===== src/rtl/vga_timing_gen.sv =====
// Raster timing generator: scan counters (x, y) plus one registered stage driving
// RGB, hsync, vsync, data-enable and a frame-start pulse to the VGA DAC.
module vga_timing_gen #(
  parameter int H_ACTIVE   = 640,
  parameter int H_FP       = 16,
  parameter int H_SYNC     = 96,
  parameter int H_BP       = 48,
  parameter int V_ACTIVE   = 480,
  parameter int V_FP       = 10,
  parameter int V_SYNC     = 2,
  parameter int V_BP       = 33,
  parameter bit H_SYNC_POL = 1'b0,
  parameter bit V_SYNC_POL = 1'b0
) (
  input  logic       clk,
  input  logic       rst,
  input  logic       pixel_en,
  input  logic [3:0] red_in,
  input  logic [3:0] green_in,
  input  logic [3:0] blue_in,
  output logic [9:0] x,
  output logic [9:0] y,
  output logic [3:0] vga_r,
  output logic [3:0] vga_g,
  output logic [3:0] vga_b,
  output logic       hsync,
  output logic       vsync,
  output logic       de,
  output logic       frame_start
);
  localparam int H_TOTAL = H_ACTIVE + H_FP + H_SYNC + H_BP;
  localparam int V_TOTAL = V_ACTIVE + V_FP + V_SYNC + V_BP;

  if (H_TOTAL > 1024 || V_TOTAL > 1024) begin : g_size_chk
    $error("vga_timing_gen: H_TOTAL and V_TOTAL must not exceed 1024");
  end

  // 11-bit bounds so a window ending exactly at 1024 still compares correctly
  localparam logic [10:0] H_ACT  = 11'(H_ACTIVE);
  localparam logic [10:0] V_ACT  = 11'(V_ACTIVE);
  localparam logic [10:0] HS_BEG = 11'(H_ACTIVE + H_FP);
  localparam logic [10:0] HS_END = 11'(H_ACTIVE + H_FP + H_SYNC);
  localparam logic [10:0] VS_BEG = 11'(V_ACTIVE + V_FP);
  localparam logic [10:0] VS_END = 11'(V_ACTIVE + V_FP + V_SYNC);
  localparam logic [9:0]  H_LAST = 10'(H_TOTAL - 1);
  localparam logic [9:0]  V_LAST = 10'(V_TOTAL - 1);

  logic [9:0]  h_cnt, v_cnt;
  logic [10:0] h_ext, v_ext;
  logic        active0, hs_win, vs_win;

  assign x       = h_cnt;
  assign y       = v_cnt;
  assign h_ext   = {1'b0, h_cnt};
  assign v_ext   = {1'b0, v_cnt};
  assign active0 = (h_ext < H_ACT) && (v_ext < V_ACT);
  assign hs_win  = (h_ext >= HS_BEG) && (h_ext < HS_END);
  assign vs_win  = (v_ext >= VS_BEG) && (v_ext < VS_END);

  always_ff @(posedge clk) begin
    if (rst) begin
      h_cnt <= '0;
      v_cnt <= '0;
    end else if (pixel_en) begin
      if (h_cnt == H_LAST) begin
        h_cnt <= '0;
        v_cnt <= (v_cnt == V_LAST) ? '0 : v_cnt + 10'd1;
      end else begin
        h_cnt <= h_cnt + 10'd1;
      end
    end
  end

  // Output stage holds through disabled cycles, frame_start included
  always_ff @(posedge clk) begin
    if (rst) begin
      vga_r       <= '0;
      vga_g       <= '0;
      vga_b       <= '0;
      de          <= 1'b0;
      frame_start <= 1'b0;
      hsync       <= ~H_SYNC_POL;
      vsync       <= ~V_SYNC_POL;
    end else if (pixel_en) begin
      vga_r       <= active0 ? red_in   : 4'd0;
      vga_g       <= active0 ? green_in : 4'd0;
      vga_b       <= active0 ? blue_in  : 4'd0;
      de          <= active0;
      frame_start <= (h_cnt == 10'd0) && (v_cnt == 10'd0);
      hsync       <= hs_win ? H_SYNC_POL : ~H_SYNC_POL;
      vsync       <= vs_win ? V_SYNC_POL : ~V_SYNC_POL;
    end
  end
endmodule


===== config.mk =====
export PLATFORM = asap7
export DESIGN_NAME = vga_timing_gen
export DESIGN_NICKNAME = d
export VERILOG_FILES = /design/src/rtl/vga_timing_gen.sv
export SDC_FILE = /design/constraint.sdc
export NUM_CORES = 1
export LEC_CHECK = 0
export BUFFER_PORTS_ARGS = -buffer_cell BUFx2_ASAP7_75t_R
export CORE_ASPECT_RATIO = 1.1
export CORE_UTILIZATION = 40
export CORNER = BC
export DETAILED_ROUTE_END_ITERATION = 12
export HOLD_SLACK_MARGIN = 15.0
export MAX_ROUTING_LAYER = M5
export PLACE_DENSITY = 0.68
export SLEW_MARGIN = 30
export SYNTH_ARGS = -nofsm -noshare
export SYNTH_HDL_FRONTEND = slang
export SYNTH_SLANG_ARGS = --single-unit

===== constraint.sdc =====
# times in ps, capacitances in fF
create_clock -name clk -period 210 [get_ports clk]
set_input_delay 42 -clock clk [delete_from_list [all_inputs] [get_ports clk]]
set_output_delay 42 -clock clk [all_outputs]
set_load 0.5 [all_outputs]

### Yosys cells after proc, flatten, opt, wreduce, memory -nomap -nowiden

Cells that the tools add are included.

* mux-type cells: 7
* add/subtract/negate cells: 2
* eq/ne operators: 2
* $lt $le $gt $ge: 6
* reductions and logical operators: 7

Operators by type and width (count)
* $add A10 B1 Y10 const B: 2
* $eq A10 B10 Y1 const B: 2
* $logic_not A10 Y1: 2
* $lt A10 B10 Y1 const B: 2
* $lt A10 B9 Y1 const B: 2
* $mux W10: 2
* $mux W4: 3
* $ge A10 B10 Y1 const B: 1
* $ge A10 B9 Y1 const B: 1
* $logic_and A1 B1 Y1: 4
* $mux W1: 2
* $reduce_and A2 Y1: 1

* register bits after elaboration: 36
* bits of input ports: 15
* word-level logic and storage cells: 33
* output and inout bits: 36

### Depth between registers and ports, before layout

Gate-level depths: netlist of run 1.

* depth in word-level cells: 3
* depth in mapped cells: 6
* depth with buffers taken out: 4

### Worst setup path before layout of run 1

OpenSTA, ideal clock, no wires.

* path kind: flip-flop to flip-flop
* start: register h_cnt[4], in the netlist x[4]
* end: register v_cnt[5], in the netlist y[5]
* data required time: 204.3 ps
* setup slack: 36.0 ps
* period minus slack after synthesis: 174.0 ps
* cell stages (with the launch flop): 6
* arrival time: 168.4 ps
* path buffers: 1
* cells stage by stage: DFFHQNx1 > OR2x2 > OR5x1 > BUFx3 > OR5x1 > AND3x2

* word-level cells in the longest chain between the ends: 2

Ends and longest elaborated chain
* start: declaration: RTL line 48 `logic [9:0] h_cnt, v_cnt;`
* start signal: assignment: RTL line 69 `h_cnt <= h_cnt + 10'd1;`
* $eq A10 B10 Y1: RTL line 65 `if (h_cnt == H_LAST) begin`
* $reduce_and A2 Y1 (no source line)
* end signal: assignment: RTL line 67 `v_cnt <= (v_cnt == V_LAST) ? '0 : v_cnt + 10'd1;`
* end: declaration: RTL line 48

No other way between the ends.
A chain may end at the register's enable or synchronous reset.

### Worst setup path after layout of run 1

* start: register h_cnt[7], in the netlist x[7]
* end: register v_cnt[3], in the netlist y[3]

Same word-level chain as after synthesis.

==> results of run 1 <==
[cell usage after synthesis, drive strengths merged]
library cell  number
OAI21              2
AO22              12
OR3                7
NAND3              1
OA31               3
AND4               9
BUF               17
NOR2               8
AO31               6
AND5               6
AOI21              1
OR2                5
OA211              2
OA21               6
AO21               6
AND2              16
DFFHQN            36
OR4                8
OR5                6
NOR3               3
AND3              13
XNOR2              4
NAND2              5
INV               40
[metal layers]
| layer | GRT usage | part of all wire | vias to the layer above |
|---|---|---|---|
| M5 | 0.02628 | 0.049 | 0 |
| M7 | - | 0 | - |
| M6 | - | 0 | 0 |
| M2 | 0.1501 | 0.40 | 1076 |
| M3 | 0.1225 | 0.47 | 117 |
| M1 | - | - | 859 |
| M4 | 0.02375 | 0.079 | 34 |
[layout make-up]
cell class                      instances  area [sq um]  share of cell area
Timing Repair Buffer                   58         4.330              0.1257
Sequential cell                        36         10.50              0.3047
Clock inverter                          1       0.07290            0.002116
Multi-Input combinational cell        129         14.76              0.4283
Clock buffer                            7         1.035             0.03005
Tap cell                               64         1.866             0.05417
Inverter                               40         1.895             0.05501
[layout by cell type (no fill, tap or decap), types with 2 or more instances in the layout]
cell type,netlist,layout
BUFx2,8,56
OR5x1,6,6
OA211x2,2,2
NOR2x1,8,8
NOR3x1,3,3
OR2x2,5,5
BUFx3,4,7
NAND2x1,5,5
OR4x1,7,7
INVx1,36,36
AO22x1,12,12
AND3x1,10,10
AND4x1,7,7
OA21x2,6,6
DFFHQNx1,36,36
AND3x2,3,3
AO31x2,6,6
XNOR2x2,4,4
AO21x1,6,6
OR3x1,7,7
AND4x2,2,2
OA31x2,3,3
AND2x2,16,16
AND5x1,5,5
OAI21x1,2,2
INVx3,2,3
[logic make-up after synthesis]
logic type / after synthesis / share of synthesized area
xor+xnor: 4 / 0.02229
simple gates: 87 / 0.3045
flops: 36 / 0.3647
buf+inv: 57 / 0.1226
compound gates: 38 / 0.1859
[tightest hold or removal path: stages]
cell,delay (ps)
BUFx2,10
AO22x1,13
AND2x2,13
[power by group through the flow]
stage,clock (uW),sequential [uW],combinational [uW]
detailed placement,0,279,49.7
floorplan,0,279,32.2
global route,237,269,52.6
CTS,229,269,50.3
finish,226,269,49.7
global placement,0,279,49.6
[registers in the layout, summed over array words and instances (netlist names)]
register / flops
x: 10
vsync: 1
vga_b: 4
vga_g: 4
frame_start: 1
de: 1
hsync: 1
y: 10
vga_r: 4
[through the flow]
stage            util  total power (uW)  instance area (sq um)  instances
6_report       0.4956             545.0                  34.45        335
5_1_grt        0.4956             558.5                  34.45        335
4_1_cts        0.4956             547.7                  34.45        335
3_5_place_dp   0.4786             328.6                  33.27        326
3_3_place_gp   0.4786             328.5                  33.27        326
2_1_floorplan       -             311.4                  28.78        222
[what timing repair did]
| action | in CTS | in global routing |
|---|---|---|
| endpoints found under the setup margin | 0 | 0 |
| hold buffers | 1 | 0 |
| endpoints found under the hold margin | 2 | 0 |
[worst min-delay path by stage]
stage                     from  endpoint  slack, ps  cells past startpoint
detailed placement       vsync     vsync         46                      2
floorplan                  rst     hsync         44                      1
finish              blue_in[3]  vga_b[3]         24                      3
global placement         hsync     hsync         46                      2
CTS                 blue_in[3]  vga_b[3]         24                      3
global route        blue_in[3]  vga_b[3]         21                      3
==> out/results.tsv, run 1 <==
stage	metric	value	unit
setup_path	worst r2r src	x[7]	
clock_tree	deepest clock path buffer count	2	
placement	DP HPWL	432	um
setup_path	most frequent cell on the critical path	OR5x1	
clock_tree	Root Buffer	BUFx2	
clock_tree	clk sink count	36	
route	vias per cell	6.227	
clock_tree	H-tree depth	2	
power	combinational share of power	0.091	
setup_path	CP endpoint kind	flip-flop	
logic_synthesis	syn_nets	237	
sta	Final Cycle Share	0.9019	
floorplan	die footprint	109.9	sq um
route	initial drt markers	27	
clock_tree	Worst-Skew Late Latency	40	ps
setup_path	WP buf/inv	2	
setup_path	Max FO, Critical Path	8	
power	P_leak	0.02088	uW
setup_path	capture point of the critical path	y[3]	
power	switch share	0.2229	
logic_synthesis	Synth Instances	222	
logic_synthesis	average size of a mapped cell	0.1296	sq um
route	M2 Wirelength	228	um
power	Clock power frac	0.416	
setup_path	cells along the critical path	INVx6, OR5x1, BUFx3, OR5x1, AND3x2	
floorplan	Die W	10.09	um
sta	Hold Fails Final Rpt	0	
clock_tree	CTS Buf Count	5	
sta	fmax	5280	MHz
logic_synthesis	largest cells by area after synthesis	DFFHQNx1 36%, AO22x1 5.5%, INVx1 5.5%, AND2x2 4.9%, AO31x2 4.9%	
clock_tree	Post-CTS Setup Inserts	0	
global_routing	largest net degree at the start of global routing	24	
logic_synthesis	leading area contributor after synthesis	DFFHQNx1	
route	DR DRC count	0	
layout	area grow syn2layout	19.71	%
status	status	finished clean	
sta	crit path time final	189.4	ps
layout	Nets	285	
logic_synthesis	sequential area share after synthesis	0.3647	
sta	Final Max Tran Viols	0	
route	Routed WL	569	um
power	Switch Pwr	121.5	uW
floorplan	Rows	32	
layout	# fillers	377	
sta	Worst-Margin Slew	66.93	ps
route	M4 wire length	45	um
power	VDD IR max	4.041	mV
floorplan	die height	10.90	um
setup_path	Worst Path Arrival	230	ps
logic_synthesis	Synth Register Bits	36	
sta	worst setup margin	20.61	ps
floorplan	Top Ports	51	
sta	TNS Setup	0	ps
placement	RD Place Congestion	0.5423	
run	max_cap viols	0	
power	Pint	423.5	uW
setup_path	stages on the worst setup path	5	
setup_path	flop-to-flop setup slack	21	ps
setup_path	CP Class	flip-flop to flip-flop	
layout	share of cells above drive strength 1	0.4391	
placement	IO Port Bufs	50	
floorplan	core area	69.52	sq um
sta	relative slew slack	0.7909	
global_routing	total gr overflow	0	
global_routing	first-pass GRT wire length	929	um
sta	WHS	23.73	ps
logic_synthesis	YS warnings	1	
sta	Worst Clk Skew	3.555	ps
logic_synthesis	post-synth top area share	0.3647	
placement	pre-CTS WS	22.03	ps
setup_path	Top Family by Delay on Critical Path	simple AND/OR/NAND/NOR gates	
floorplan	Initial Util	0.4140	
layout	Diodes inserted	0	
sta	Setup-failing EPs final	0	
setup_path	crit path launch type	flip-flop	
setup_path	critical path startpoint	x[7]	
power	Pwr per Cell Area	15820	nW/um^2
setup_path	Crit-path slowest cell	DFFHQNx1	
clock_tree	Clock transition at path regs	28	ps
sta	RSZ-0062 raised after global routing	false	
setup_path	Worst EP required	251	ps
setup_path	worst r2r dst	y[3]	
clock_tree	CTS tree	done	
logic_synthesis	Mapped Area	28.78	sq um
clock_tree	Post-CTS Resized	0	
route	DR WL M3	267	um
logic_synthesis	Synth cell types	34	
setup_path	Worst Reg-to-Reg Cells	5	
setup_path	delay of the slowest critical-path stage	67	ps
global_routing	All-Layer GR Usage	0.08558	
route	DR pass1 iterations	3	
global_routing	number of global-route vias before repair	1994	
route	vias	2086	
route	post-DR wirelength/cell	1.699	um
hold_path	worst hold path type	input port to flip-flop	
route	Post-DRT Antenna Nets	0	
power	Sequential Power Share	0.493	
(Power assumes the default switching activity.)
==> run 2: changes to the inputs <==
BUFFER_PORTS_ARGS = unset   (was -buffer_cell BUFx2_ASAP7_75t_R)
CTS_BUF_LIST = BUFx16f_ASAP7_75t_R   (was unset)
DONT_BUFFER_PORTS = 1   (was unset)
PLACE_DENSITY = 0.62   (was 0.68)
==> out/results.tsv, run 2 (synthesized netlist as in run 1, its figures left out) <==
stage	metric	value	unit	change
sta	Worst-Margin Slew	67.45	ps	+0.5235 ps
route	initial drt markers	60		+120%
setup_path	CP endpoint kind	flip-flop		
clock_tree	CTS Buf Count	5		unchanged
layout	# fillers	367		-2.7%
route	vias per cell	6.751		+8.4%
layout	most frequent cells in the layout	36 x INVx1, 36 x DFFHQNx1, 16 x AND2x2		
clock_tree	Clock transition at path regs	8	ps	-19 ps
sta	WHS	21.68	ps	-2.044 ps
setup_path	Worst Path Arrival	220	ps	-11 ps
clock_tree	deepest clock path buffer count	2		unchanged
global_routing	largest net degree at the start of global routing	20		-17%
placement	RD Place Congestion	0.5686		+4.8%
route	DR WL M3	253	um	-5.2%
power	Pwr per Cell Area	21750	nW/um^2	+37%
placement	IO Port Bufs	0		-100%
setup_path	worst r2r dst	y[9]		
route	Post-DRT Antenna Nets	0		unchanged
clock_tree	Root Buffer	BUFx16f		
setup_path	flop-to-flop setup slack	17	ps	-4 ps
sta	Setup-failing EPs final	0		unchanged
setup_path	critical path startpoint	x[7]		
sta	relative slew slack	0.7892		-0.001636
floorplan	Top Ports	51		unchanged
clock_tree	Worst-Skew Late Latency	32	ps	-8 ps
sta	Hold Fails Final Rpt	0		unchanged
sta	crit path time final	193.3	ps	+3.922 ps
clock_tree	H-tree depth	2		unchanged
hold_path	hold path start	pixel_en		
layout	Diodes inserted	0		unchanged
layout	Register Area	10.50	sq um	unchanged
route	DR DRC count	0		unchanged
clock_tree	CTS tree	done		
setup_path	Worst Reg-to-Reg Cells	5		unchanged
sta	Final Cycle Share	0.9205		+0.01868
route	M2 Wirelength	229	um	+0.44%
clock_tree	clk sink count	36		unchanged
global_routing	first-pass GRT wire length	921	um	-0.86%
run	max_cap viols	0		unchanged
sta	Final Max Tran Viols	0		unchanged
power	P_leak	0.01914	uW	-8.3%
global_routing	number of global-route vias before repair	1829		-8.3%
clock_tree	Post-CTS Resized	0		unchanged
setup_path	crit path launch type	flip-flop		
floorplan	Rows	32		unchanged
hold_path	Min-Delay Path Depth	2		-1
sta	RSZ-0062 raised after global routing	false		
layout	share of cells above drive strength 1	0.3122		-0.1269
route	vias	1924		-7.8%
floorplan	die footprint	109.9	sq um	unchanged
layout	area grow syn2layout	10.33	%	
global_routing	total gr overflow	0		unchanged
floorplan	core area	69.52	sq um	unchanged
floorplan	Initial Util	0.4140		unchanged
power	VDD IR max	5.011	mV	+24%
route	Routed WL	572	um	+0.53%
clock_tree	Post-CTS Hold Fix Bufs	1		unchanged
sta	fmax	5173	MHz	-2.0%
route	post-DR wirelength/cell	2.007	um	+18%
hold_path	Hold Path End	de		
status	status	finished clean		
setup_path	worst r2r src	x[7]		
hold_path	worst hold path type	input port to flip-flop		
floorplan	Die W	10.09	um	unchanged
route	DR pass1 iterations	3		unchanged
layout	Nets	235		-18%
setup_path	Worst EP required	236	ps	-15 ps
sta	TNS Setup	0	ps	unchanged
global_routing	All-Layer GR Usage	0.08627		+0.0006927
route	M4 wire length	43	um	-4.4%
sta	Worst Clk Skew	1.696	ps	-1.859 ps
layout	area of the multi-input gates	14.76	sq um	unchanged
floorplan	die height	10.90	um	unchanged
placement	DP HPWL	424.8	um	-1.7%
setup_path	Max FO, Critical Path	8		unchanged
setup_path	CP Class	flip-flop to flip-flop		
clock_tree	Post-CTS Setup Inserts	0		unchanged
==> run 2: changes by cell type in the layout (fill, tap and decap cells not counted), sizes merged <==
cell,delta
BUF,-51
INV,+1
==> run 2: final cells by class <==
class	count	share of cell area
multi-input cells	129	0.4646
flip-flops and latches	36	0.3306
clock buffers	6	0.06061
inverters	40	0.05969
well taps	64	0.05877
repair buffers	8	0.02158
clock inverters	2	0.004132
==> run 2: worst max-delay path by stage <==
stage	endpoint	slack (ps)	cells past startpoint
after global routing	y[9]	12	5
after global placement	y[9]	22	5
after detailed placement	y[9]	20	5
final	y[9]	17	5
after floorplan	y[5]	36	5
after CTS	y[9]	19	5
==> run 2: routing by layer <==
layer / global-route usage / part of all wire / vias up
M1: - / - / 759
M2: 0.1487 / 0.40 / 1014
M3: 0.1186 / 0.44 / 111
M4: 0.02450 / 0.075 / 40
M5: 0.03566 / 0.080 / 0
M6: - / 0 / 0
M7: - / 0 / -
==> run 2: worst max-delay path, stage by stage, from the launching register on <==
cell,delay [ps]
DFFHQNx1,63
INVx6,9
OR5x1,50
BUFx3,24
OR4x1,26
AND3x1,13
==> run 2: stage by stage <==
stage	power, uW	worst slack [ps]	utilization	cells	area [sq um]
2_1_floorplan	311.4	35.99	-	222	28.78
3_3_place_gp	313.2	22.34	0.4262	276	29.63
3_5_place_dp	313.5	20.50	0.4262	276	29.63
4_1_cts	693.6	18.99	0.4568	285	31.76
5_1_grt	703.6	11.93	0.4568	285	31.76
6_report	690.6	16.69	0.4568	285	31.76
==> run 2: report_power, final <==
part           internal [uW]  switching, uW  total (uW)
Clock                    263            120         383
Combinational           17.4           16.3        33.7
Sequential               269           4.72         274
==> run 3: changes to the inputs <==
CORE_ASPECT_RATIO = unset   (was 1.1)
SLEW_MARGIN = 25   (was 30)
==> out/results.tsv, run 3 (synthesized netlist as in run 1, its figures left out) <==
stage	metric	value	unit	change
setup_path	Worst Path Arrival	206	ps	-13 ps
layout	Nets	236		+0.43%
clock_tree	Clock transition at path regs	9	ps	about the same
sta	Final Cycle Share	0.8792		-0.04129
power	VDD IR max	6.027	mV	+20%
status	status	finished clean		
clock_tree	clk sink count	36		unchanged
sta	Hold Fails Final Rpt	0		unchanged
setup_path	CP endpoint kind	flip-flop		
sta	RSZ-0062 raised after global routing	false		
clock_tree	CTS tree	done		
hold_path	worst hold path type	input port to flip-flop		
layout	utilization after layout	0.4508		-0.006009
global_routing	largest net degree at the start of global routing	25		+25%
floorplan	core area	70.51	sq um	+1.4%
setup_path	CP Class	flip-flop to flip-flop		
sta	crit path time final	184.6	ps	-8.672 ps
clock_tree	CTS Buf Count	5		unchanged
route	vias per cell	7.021		+4.0%
layout	area grow syn2layout	10.44	%	about the same
clock_tree	H-tree depth	2		unchanged
route	Routed WL	580	um	+1.4%
layout	share of cells above drive strength 1	0.3153		+0.003098
floorplan	Die W	10.48	um	+3.9%
placement	IO Port Bufs	0		unchanged
setup_path	crit path launch type	flip-flop		
sta	Final Max Tran Viols	0		unchanged
sta	Worst-Margin Slew	68.04	ps	+0.5859 ps
clock_tree	Post-CTS Hold Fix Bufs	1		unchanged
placement	placed insts	275		-0.36%
sta	Worst Clk Skew	2.125	ps	+0.4288 ps
route	DR pass1 iterations	3		unchanged
clock_tree	Post-CTS Setup Inserts	0		unchanged
setup_path	Crit-path slowest cell	DFFHQNx1		
placement	Post-DP Area	29.66	sq um	about the same
sta	Setup-failing EPs final	0		unchanged
route	DR DRC count	0		unchanged
clock_tree	Post-CTS Resized	0		unchanged
setup_path	Worst Reg-to-Reg Cells	5		unchanged
sta	TNS Setup	0	ps	unchanged
route	initial drt markers	47		-22%
hold_path	hold path start	pixel_en		
global_routing	number of global-route vias before repair	1932		+5.6%
layout	most frequent cells in the layout	36 x INVx1, 36 x DFFHQNx1, 16 x AND2x2		
hold_path	Hold Path End	de		
clock_tree	Root Buffer	BUFx16f		
placement	DP HPWL	426.8	um	+0.47%
floorplan	Initial Util	0.4082		-0.005825
layout	Diodes inserted	0		unchanged
setup_path	stages on the worst setup path	5		unchanged
clock_tree	Worst-Skew Late Latency	32	ps	about the same
run	max_cap viols	0		unchanged
layout	# fillers	353		-3.8%
setup_path	WP buf/inv	1		-1
floorplan	die height	10.48	um	-3.8%
power	Final Power	692.5	uW	+0.27%
route	Post-DRT Antenna Nets	0		unchanged
setup_path	Max FO, Critical Path	13		+5
layout	Post-Layout Cell Count	284		-0.35%
global_routing	All-Layer GR Usage	0.08708		+0.0008115
route	post-DR wirelength/cell	2.042	um	+1.8%
setup_path	cells along the critical path	BUFx3, AO21x1, AND4x1, AO22x1, AND2x2		
power	P_leak	0.01929	uW	+0.82%
layout	cell area after layout	31.78	sq um	about the same
clock_tree	deepest clock path buffer count	2		unchanged
setup_path	delay of the slowest critical-path stage	49	ps	-14 ps
setup_path	worst r2r dst	vga_b[3]		
global_routing	total gr overflow	0		unchanged
floorplan	Top Ports	51		unchanged
sta	relative slew slack	0.7874		-0.001831
setup_path	Top Family by Delay on Critical Path	simple AND/OR/NAND/NOR gates		
power	Pwr per Cell Area	21790	nW/um^2	+0.18%
sta	fmax	5416	MHz	+4.7%
setup_path	worst r2r src	x[7]		
global_routing	first-pass GRT wire length	945	um	+2.6%
floorplan	Rows	31		-3.1%
setup_path	flop-to-flop setup slack	25	ps	+9 ps
hold_path	Min-Delay Path Depth	2		unchanged
placement	RD Place Congestion	0.5574		-2.0%
floorplan	die footprint	109.9	sq um	about the same
route	vias	1994		+3.6%
setup_path	Worst EP required	232	ps	-5 ps
run 3: cell type report:
type / count / area (sq um) / area share
Clock buffer: 6 / 1.925 / 0.06055
Clock inverter: 2 / 0.1312 / 0.004128
Inverter: 40 / 1.895 / 0.05963
Multi-Input combinational cell: 129 / 14.76 / 0.4642
Sequential cell: 36 / 10.50 / 0.3303
Tap cell: 62 / 1.808 / 0.05688
Timing Repair Buffer: 9 / 0.7727 / 0.02431
run 3: power by group:
part / switching, uW / total (uW) / leakage [uW] / internal, uW
combinational: 16.5 / 33.9 / 0.0115 / 17.4
sequential: 4.60 / 273 / 0.00580 / 269
clock: 122 / 385 / 0.00204 / 263
total: 143 / 693 / 0.0193 / 549
run 3: worst max-delay path by stage:
stage / startpoint / end / slack, ps
global route: x[7] / vga_b[3] / 21
CTS: x[7] / vga_r[1] / 29
floorplan: x[4] / y[5] / 36
detailed placement: x[7] / vga_g[1] / 25
finish: x[7] / vga_b[3] / 25
global placement: x[4] / y[6] / 26
run 3: metrics by stage:
step,worst slack (ps),hold WS [ps]
2_1_floorplan,35.99,43.98
3_3_place_gp,25.59,44.37
3_5_place_dp,25.24,44.56
4_1_cts,28.56,21.56
5_1_grt,20.78,20.55
6_report,25.36,21.37
run 3: routing by layer:
layer | track usage | part of all wire | wire, um | vias to the layer above
M1 | - | - | - | 761
M2 | 0.1455 | 0.38 | 219 | 1068
M3 | 0.1277 | 0.47 | 270 | 115
M4 | 0.02314 | 0.069 | 40 | 50
M5 | 0.03174 | 0.086 | 50 | 0
M6 | - | 0 | 0 | 0
M7 | - | 0 | 0 | -
